## src/rtl/instruction_fetch_unit.sv

```systemverilog
// Fetch front end of the multicycle LEGv8 core: owns the PC, fetches over a
// req/ack handshake, holds IR for the control unit and computes the next PC.
module instruction_fetch_unit #(
   parameter logic [63:0] RESET_PC = 64'd0
) (
   input  logic        clock,
   input  logic        reset,
   output logic        mem_req,
   output logic [63:0] mem_addr,
   input  logic        mem_ack,
   input  logic [31:0] mem_rdata,
   output logic [31:0] IR,
   output logic        ir_valid,
   input  logic        instr_done,
   input  logic [1:0]  pc_sel,
   input  logic [63:0] imm,
   input  logic [63:0] reg_target,
   input  logic        halt,
   output logic [63:0] PC,
   output logic [63:0] pc_plus4,
   output logic [31:0] retired,
   output logic        halted
);

   typedef enum logic [1:0] {IDLE, FETCH, EXEC, HALT} state_t;

   state_t      state_q, state_d;
   logic [63:0] pc_q, pc_d;
   logic [31:0] ir_q, ir_d;
   logic        ir_valid_q, ir_valid_d;
   logic [31:0] retired_q, retired_d;
   logic [63:0] next_pc;

   always_ff @(posedge clock) begin
      if (reset) begin
         state_q    <= IDLE;
         pc_q       <= RESET_PC;
         ir_q       <= 32'd0;
         ir_valid_q <= 1'b0;
         retired_q  <= 32'd0;
      end else begin
         state_q    <= state_d;
         pc_q       <= pc_d;
         ir_q       <= ir_d;
         ir_valid_q <= ir_valid_d;
         retired_q  <= retired_d;
      end
   end

   // Shifting by 2 drops imm[63:62]; masking keeps BR targets word-aligned.
   always_comb begin
      case (pc_sel)
         2'b01:   next_pc = pc_q + (imm << 2);
         2'b10:   next_pc = reg_target & ~64'd3;
         default: next_pc = pc_q + 64'd4;
      endcase
   end

   always_comb begin
      state_d    = state_q;
      pc_d       = pc_q;
      ir_d       = ir_q;
      ir_valid_d = ir_valid_q;
      retired_d  = retired_q;
      case (state_q)
         IDLE: state_d = FETCH;
         FETCH: begin
            if (mem_ack) begin
               ir_d       = mem_rdata;
               ir_valid_d = 1'b1;
               state_d    = EXEC;
            end
         end
         EXEC: begin
            if (instr_done) begin
               pc_d       = next_pc;
               retired_d  = retired_q + 32'd1;
               ir_valid_d = 1'b0;
               state_d    = halt ? HALT : FETCH;
            end
         end
         HALT: state_d = HALT;
         default: state_d = IDLE;
      endcase
   end

   assign mem_req  = (state_q == FETCH);
   assign mem_addr = pc_q;
   assign IR       = ir_q;
   assign ir_valid = ir_valid_q;
   assign PC       = pc_q;
   assign pc_plus4 = pc_q + 64'd4;
   assign retired  = retired_q;
   assign halted   = (state_q == HALT);

endmodule
```

## config.mk

```make
export PLATFORM = ihp-sg13g2
export DESIGN_NAME = instruction_fetch_unit
export DESIGN_NICKNAME = d
export VERILOG_FILES = /design/src/rtl/instruction_fetch_unit.sv
export SDC_FILE = /design/constraint.sdc
export NUM_CORES = 1
export LEC_CHECK = 0
export ABC_AREA = 1
export BUFFER_PORTS_ARGS = -buffer_cell sg13g2_buf_2
export CORE_MARGIN = 20
export CORE_UTILIZATION = 43
export DETAILED_ROUTE_END_ITERATION = 8
export PLACE_DENSITY = 0.7
export SLEW_MARGIN = 20
export SYNTH_ARGS = -nofsm -noshare
export SYNTH_HDL_FRONTEND = slang
export SYNTH_SLANG_ARGS = --single-unit
```

## constraint.sdc

```tcl
create_clock -name clock -period 4.1 [get_ports clock]
set_clock_uncertainty 0.2 [all_clocks]
set_input_delay 0 -clock clock [delete_from_list [all_inputs] [get_ports clock]]
set_output_delay 0 -clock clock [all_outputs]
set_load 0.01 [all_outputs]
```

# Word level (Yosys, flattened, before mapping)
# Cells that the tools add are included.
dict set report word_totals {
  inputBits 167
  output_inout_bits 259
  reg_bits 131
}
dict set report op_classes {
  addsub 3
  n_eq_ne 7
  n_mux 8
  n_reduce_logical 6
}
# operator count
set ops {}
lappend ops {{one-hot mux 64 bit (2 select lines)} 1}
lappend ops {{adder 64 x 3 -> 64 bit (second input constant)} 1}
lappend ops {{adder 64 bit} 1}
lappend ops {{adder 32 x 1 -> 32 bit (second input constant)} 1}
lappend ops {{one-hot mux 2 bit (4 select lines)} 1}
lappend ops {{equality test 2 bit (second input constant)} 3}
lappend ops {{two-way mux 2 bit} 3}
lappend ops {{AND reduction 2 bit} 3}
lappend ops {{equality test 2 x 1 -> 1 bit (second input constant)} 2}
lappend ops {{AND reduction 3 bit} 1}
lappend ops {{zero test 2 bit} 1}
lappend ops {{two-way mux 1 bit} 2}
lappend ops {{!= test 2 x 1 -> 1 bit (second input constant)} 1}
lappend ops {{!= test 2 bit (second input constant)} 1}
lappend ops {{one-hot mux 1 bit (2 select lines)} 1}
lappend ops {{nonzero test 2 bit} 1}

# Longest topological paths before layout
# Gate-level depths: netlist of run 1.
dict set report logic_depth {
  word_depth 3
  ltp_mapped 55
  ltp_nobuf 55
}

# Worst setup path after synthesis of run 1
# Ideal clock, no wire load.
dict set report synth_path {
  path_kind {register to register}
  start {register pc_q[3], in the netlist PC[3]}
  end {register pc_q[62], in the netlist PC[62]}
  required_time_ps 3775
  arrival_time_ps 3085
  synth_period_minus_slack_ps 3411
  path_slack_ps 689
  path_buffers 0
  stages_incl_launch_ff 36
  path_cell_list {dfrbpq_1 nand2_2 nor2_2 nand2_2 nor2_2 nand2_2 nor2_2 nand2_2 nor2_2 nand2_2 nor2_2 nand2_2 nor2_2 nand2_2 nor2_2 nand2_2 inv_1 nand3_1 nor2_2 nand4_1 nor2_2 nand2_2 nor3_2 nand2_2 nor2b_2 inv_2 nor2b_2 inv_1 nor2_2 nand2b_2 or4_1 nor2_2 nand2_2 xnor2_1 a221oi_1 a21oi_1}
}
dict set report synth_between {
  elab_chain_cells 2
  elab_cells_between_ends 3
}
# item line
set synth_rtl {}
lappend synth_rtl {{from (decl)} 28} ;# logic [63:0] pc_q, pc_d;
lappend synth_rtl {{from (signal assigned)} 43} ;# pc_q <= pc_d;
lappend synth_rtl {{adder 64 x 3 -> 64 bit} --}
lappend synth_rtl {{net pc_plus4[62]} 20} ;# output logic [63:0] pc_plus4,
lappend synth_rtl {{one-hot mux 64 bit (2 select lines)} 52} ;# case (pc_sel)
# The timed path passes the listed nets, and every way through them passes these cells.
# A chain may end at the register's enable or synchronous reset.

# Worst setup path in the final report of run 1
dict set report layout_path {
  start {register pc_q[2], in the netlist PC[2]}
  end {output port pc_plus4[62]}
}
dict set report layout_between {
  elab_chain_cells 1
}
# item line
set layout_rtl {}
lappend layout_rtl {{adder 64 x 3 -> 64 bit} 92} ;# assign pc_plus4 = pc_q + 64'd4;
lappend layout_rtl {{to (decl)} 20}
# Every way passes these cells.

==> results of run 1 <==
layout make-up:
cell class,instances,area share
clock inverter,1,0.0001894
timing repair buffer,765,0.2920
tie,135,0.03409
inverter,236,0.04652
sequential,129,0.2201
multi-input combinational,1067,0.3548
clock buffer,49,0.05233
state kept, by name (all words and copies together), names as in the netlist:
signal,count
IR,32
PC,62
ir_valid,1
retired,32
state_q,2
layout by cell type (no fill, tap or decap), types with 2 or more instances in the layout:
| cell | count |
|---|---|
| inv_1 | 210 |
| and2_1 | 13 |
| nor2b_2 | 5 |
| buf_1 | 118 |
| nand4_1 | 6 |
| buf_8 | 33 |
| xnor2_1 | 59 |
| a221oi_1 | 98 |
| nand2_2 | 39 |
| nand3_1 | 41 |
| nand3b_1 | 8 |
| nand2_1 | 196 |
| nor3_1 | 50 |
| nand2b_2 | 2 |
| a21o_1 | 8 |
| nor2_1 | 180 |
| nor4_1 | 2 |
| nand2b_1 | 22 |
| inv_2 | 26 |
| tielo | 6 |
| nor2_2 | 15 |
| nor3_2 | 2 |
| nor2b_1 | 25 |
| o21ai_1 | 103 |
| buf_16 | 16 |
| dfrbpq_2 | 3 |
| buf_2 | 417 |
| nor4_2 | 4 |
| tiehi | 129 |
| a21oi_1 | 167 |
| and3_1 | 2 |
| dfrbpq_1 | 126 |
| xor2_1 | 9 |
| dlygate4sd3_1 | 229 |
| a22oi_1 | 10 |
cell families after synthesis:
group | Yosys count | share of synthesized area
other cells | 2 | 0.0007737
buf+inv | 371 | 0.1255
xor+xnor | 68 | 0.05261
simple gates | 613 | 0.2666
compound gates | 386 | 0.2176
flops | 129 | 0.3369
per-stage QoR:
| step | TNS, ps | util |
|---|---|---|
| final | 0 | 0.6759 |
| after detailed placement | 0 | 0.5416 |
| after global placement | 0 | 0.5416 |
| after floorplan | 0 | - |
| after global routing | -1019 | 0.6759 |
| after CTS | 0 | 0.6663 |
critical path: cells and delay by family, from the launching register on:
| family | cells | cell delay [ps] |
|---|---|---|
| XOR/XNOR | 1 | 110 |
| buffers and inverters | 4 | 270 |
| flip-flops | 1 | 210 |
| AND/OR/NAND/NOR | 29 | 2860 |
cell usage after synthesis (9+ instances only):
cell type,number,area share
inv_2,24,0.0093
xnor2_1,59,0.046
nor2_2,13,0.0075
inv_1,211,0.061
nand2_2,20,0.012
nand2_1,215,0.083
nor2b_1,25,0.012
o21ai_1,103,0.050
nand2b_1,23,0.011
nor2_1,182,0.070
nand3_1,41,0.020
xor2_1,9,0.0070
nor3_1,50,0.024
a22oi_1,10,0.0058
a221oi_1,98,0.076
a21oi_1,167,0.081
dfrbpq_1,129,0.34
buf_1,127,0.049
and2_1,13,0.0063
path summary, 6_finish.rpt:
check / start / end / slack [ps] / depth (start not counted)
setup / recovery: PC[2] / pc_plus4[62] / 90 / 34
hold / removal: imm[51] / PC[56] / 30 / 7
setup reg to reg: PC[2] / PC[54] / 160 / 34
hold reg to reg: IR[12] / IR[12] / 100 / 2
what timing repair did:
action / CTS / global route
setup buffers: 2 / 42
gates resized for setup: 2 / 29
hold buffers: 230 / 0
pin swaps: 0 / 19
endpoints found under the setup margin: 5 / 46
hold endpoints to repair: 120 / 0
where the power goes:
part / internal, mW / total [mW] / switching [mW]
clock: 1.16 / 1.70 / 0.540
sequential: 1.77 / 1.82 / 0.0449
combinational: 0.309 / 0.644 / 0.335
layer usage:
metal	track usage	share of wire	routed length (um)	vias to the layer above
Metal5	0	0.00024	16	-
Metal4	0.01119	0.066	4373	6
Metal3	0.2055	0.43	28350	600
Metal2	0.3419	0.51	33420	6401
Metal1	-	-	-	6713
==> impl_metrics.csv, run 1 <==
group,metric,value,unit
status,status,"finished with violations",
status,violations,"max-fanout violations",
place,gp_congestion,0.6211,
finish,drive_above_1_share,0.2368,
finish,design_area,0.02874,mm2
timing,worst_pin_slew,347.3,ps
clocking,clkTransAtPathRegs,30,ps
power,p_per_area,144.8,mW/mm2
detailed_routing,drt_wl_total,66.16,mm
global_routing,track_usage,0.1356,
timing,rsz0062_at_grt,"yes",
timing,fin_crit,4012,ps
finish,num-fill-cells,2137,
place,dp.cells,2059,
worst_setup_path,cp-start-kind,"register",
worst_setup_path,crit_required,3900,ps
clocking,clock_latency,370,ps
timing,fin_ws,87.60,ps
worst_setup_path,cp-end-kind,"primary output",
die,initial_core_util,0.4412,
power,p_leak,1088,nW
place,dp_slack,13.94,ps
die,dieArea,0.06194,mm2
timing,fmax,249.2,MHz
die,core,0.04252,mm2
logic_synthesis,ys.flop_type,"dfrbpq_1",
global_routing,grt_max_degree,17,
global_routing,grt_pass1_vias,13200,
finish,seq_area,0.006325,mm2
timing,maxSlewViolCount,0,
global_routing,grt_pass1_wl,96.51,mm
clocking,cts-buffers-inserted,49,
worst_setup_path,crit_type,"register to primary output",
logic_synthesis,ys_warn_count,1,
logic_synthesis,syn_avg_cell_area,11.96,um2
die,tap_cells,0,
finish,multi_input_comb_area,0.01020,mm2
worst_setup_path,cp.arrival,3810,ps
detailed_routing,firstDrtPassIters,5,
power,ir_drop,0.003361,V
finish,antenna_cells,0,
power,finalPower,4.161,mW
clocking,htreeDepth,5,
clocking,cts_tree,"done",
die,chipHeight,248.9,um
detailed_routing,num_vias,13720,
logic_synthesis,seq_area_frac_synth,0.3369,
logic_synthesis,synth_cell_types,35,
detailed_routing,via_per_inst,5.760,
clocking,clockRootBuffer,"buf_8",
worst_setup_path,slowest_delay,260,ps
timing,fin_crit_sh,0.9786,
clocking,cts.sinks,129,
place,numPortBuffers,415,
detailed_routing,drt-initial-drc-count,963,
global_routing,overflow,0,
flow_run,max_cap_viol_count,0,
timing,hold_viol_final,0,
worst_setup_path,slowest_stage,"or4_1",
timing,whs,30.04,ps
global_routing,antenna_found_initial,0,
finish,areaGrowthSynthToFinish,53.20,%
clocking,cts_max_path_buffers,3,
finish,final_nets,2550,
timing,final-setup-viol-count,0,
worst_setup_path,worstPathMaxFanout,5,
die,rows,54,
place,hpwl,46.49,mm
finish,stdcell_count,2382,
detailed_routing,drtAntennaViolNets,0,
die,ios,426,
min_path,hp-class,"input pin to register",
detailed_routing,routedWlPerCell,27.78,um
place,dpl_cell_area,0.02303,mm2
logic_synthesis,ys_seq_elements,129,
detailed_routing,route.detailed.drc,0,
timing,maxSlewHeadroom,0.8615,
logic_synthesis,synth_area,0.01876,mm2
die,die_w,248.9,um
logic_synthesis,synthCells,1569,
timing,drv_fanout,1,
Power figures use the tool's default switching activity.
==> run 2, diff against run 1 <==
--- a/config.mk
+++ b/config.mk
@@ -10,7 +10,8 @@
 export CORE_MARGIN = 20
 export CORE_UTILIZATION = 43
 export DETAILED_ROUTE_END_ITERATION = 8
-export PLACE_DENSITY = 0.7
+export PLACE_DENSITY_LB_ADDON = 0.25
+export SETUP_SLACK_MARGIN = 0.15
 export SLEW_MARGIN = 20
 export SYNTH_ARGS = -nofsm -noshare
 export SYNTH_HDL_FRONTEND = slang
==> constraint.sdc (replaced) <==
create_clock -name clock -period 4.1 [get_ports clock]
set_clock_uncertainty 0.2 [all_clocks]
set_input_delay 0.82 -clock clock [delete_from_list [all_inputs] [get_ports clock]]
set_output_delay 0.82 -clock clock [all_outputs]
set_load 0.01 [all_outputs]
==> impl_metrics.csv, run 2 (synthesis gave the netlist of run 1 again) <==
group,metric,value,unit
clocking,clock_latency,370,ps
min_path,worstHoldStart,"IR[16]",
clocking,ctsHoldBuffers,0,
worst_setup_path,critPathBufInv,40,
global_routing,overflow,0,
detailed_routing,drt_wl_total,59.35,mm
finish,drive_above_1_share,0.2665,
clocking,cts_max_path_buffers,3,
worst_setup_path,slowest_delay,180,ps
finish,antenna_cells,0,
clocking,cts-buffers-inserted,49,
worst_setup_path,worstReg2RegStart,"PC[3]",
timing,rsz0062_at_grt,"yes",
detailed_routing,via_per_inst,5.489,
detailed_routing,wl_metal3,26.18,mm
place,dpl_cell_area,0.02341,mm2
clocking,clockRootBuffer,"buf_8",
timing,hold_viol_final,0,
clocking,cts_tree,"done",
worst_setup_path,cp-startpoint,"PC[3]",
detailed_routing,wl_metal2,29.89,mm
timing,fin_ws,-762.0,ps
global_routing,grt_pass1_wl,85.72,mm
die,initial_core_util,0.4412,
worst_setup_path,slowest_stage,"dfrbpq_2",
die,chipHeight,248.9,um
finish,layout_common_cells,"buf_2 (457), buf_1 (305), inv_1 (209), nand2_1 (176), nor2_1 (175)",
die,rows,54,
finish,final_common_cell,"buf_2",
clocking,htreeDepth,5,
detailed_routing,num_vias,13060,
flow_run,max_cap_viol_count,0,
clocking,cts.sinks,129,
place,hpwl,45.96,mm
worst_setup_path,cp-start-kind,"register",
power,finalPower,3.976,mW
die,die_w,248.9,um
power,ir_drop,0.002065,V
timing,worst_pin_slew,438.2,ps
worst_setup_path,worstPathMaxFanout,2,
status,violations,"max-fanout violations, negative setup slack",
clocking,clkTransAtPathRegs,20,ps
timing,fin_crit,4862,ps
timing,final-setup-viol-count,29,
die,ios,426,
die,core,0.04252,mm2
power,p_per_area,148.1,mW/mm2
timing,finalSetupTns,-10190,ps
worst_setup_path,crit_top_cell,"buf_1",
place,numPortBuffers,415,
finish,final_util,0.6313,
detailed_routing,drt-initial-drc-count,819,
global_routing,antenna_found_initial,0,
worst_setup_path,cp-end-kind,"primary output",
detailed_routing,wl_metal4,3.232,mm
worst_setup_path,cp.arrival,3840,ps
finish,largest_reg_flops,62,
worst_setup_path,path_delay_family,"buffers and inverters",
status,status,"finished with violations",
finish,design_area,0.02684,mm2
global_routing,track_usage,0.1194,
worst_setup_path,crit_required,3080,ps
timing,whs,82.72,ps
power,p_leak,1118,nW
global_routing,grt_pass1_vias,12450,
detailed_routing,routedWlPerCell,24.95,um
timing,fin_crit_sh,1.186,
finish,areaGrowthSynthToFinish,43.08,%
timing,drv_fanout,1,
die,tap_cells,0,
worst_setup_path,crit_type,"register to primary output",
min_path,hp-class,"register to register",
timing,maxSlewViolCount,0,
timing,fmax,205.7,MHz
place,gp_congestion,0.6221,
finish,final_nets,2547,
timing,maxSlewHeadroom,0.8252,
die,dieArea,0.06194,mm2
detailed_routing,route.detailed.drc,0,
global_routing,grt_max_degree,17,
detailed_routing,drtAntennaViolNets,0,
detailed_routing,firstDrtPassIters,5,
[run 2: cell count changes in the layout (fill, tap and decap cells not counted), sizes merged]
| cell | before | now |
|---|---|---|
| buf | 585 | 811 |
| dlygate4sd3 | 229 | 0 |
[run 2: tightest hold or removal path: cells and delay by family, from the launching register on]
family	cells	cell delay (ps)
DFF	1	170
buffers and inverters	1	30
AOI/OAI and AO/OA	1	50
[run 2: timing repair]
| item | 4_1_cts | 5_1_grt |
|---|---|---|
| setup buffers | 159 | 59 |
| pin swaps | 19 | 35 |
| setup endpoints to repair | 27 | 60 |
| resized for setup | 26 | 76 |
| endpoints found under the hold margin | 0 | 0 |
[run 2: final timing paths]
kind                               endpoint  slack (ps)  cells past startpoint
worst max-delay path            pc_plus4[9]        -760                     47
worst min-delay path                 IR[16]          80                      2
worst max register to register       PC[62]        -580                     53
worst min register to register       IR[16]          80                      2
[run 2: report_power, final]
part | switching [mW] | internal [mW]
registers | 0.0405 | 1.77
clock network | 0.507 | 1.16
logic | 0.301 | 0.197
[run 2: final cells by class]
cell class	count	area (um2)
repair buffers	762	6359
tie cells	135	979.8
multi-input cells	1067	10330
flip-flops and latches	129	6323
fillers	2428	15680
clock buffers	49	1504
inverters	236	1339
clock inverters	1	5.443
[run 2: routing by layer]
layer,global-route usage,vias to the layer above,part of all wire
Metal5,0,-,0.00083
Metal4,0.004319,8,0.054
Metal3,0.1906,512,0.44
Metal2,0.2941,5837,0.50
Metal1,-,6702,-
[run 2: through the flow]
step           setup slack, ps  cells
2_1_floorplan            210.6   1702
3_3_place_gp            -114.3   2111
3_5_place_dp            -157.4   2111
4_1_cts                 -433.2   2320
5_1_grt                 -997.9   2379
6_report                -762.0   2379
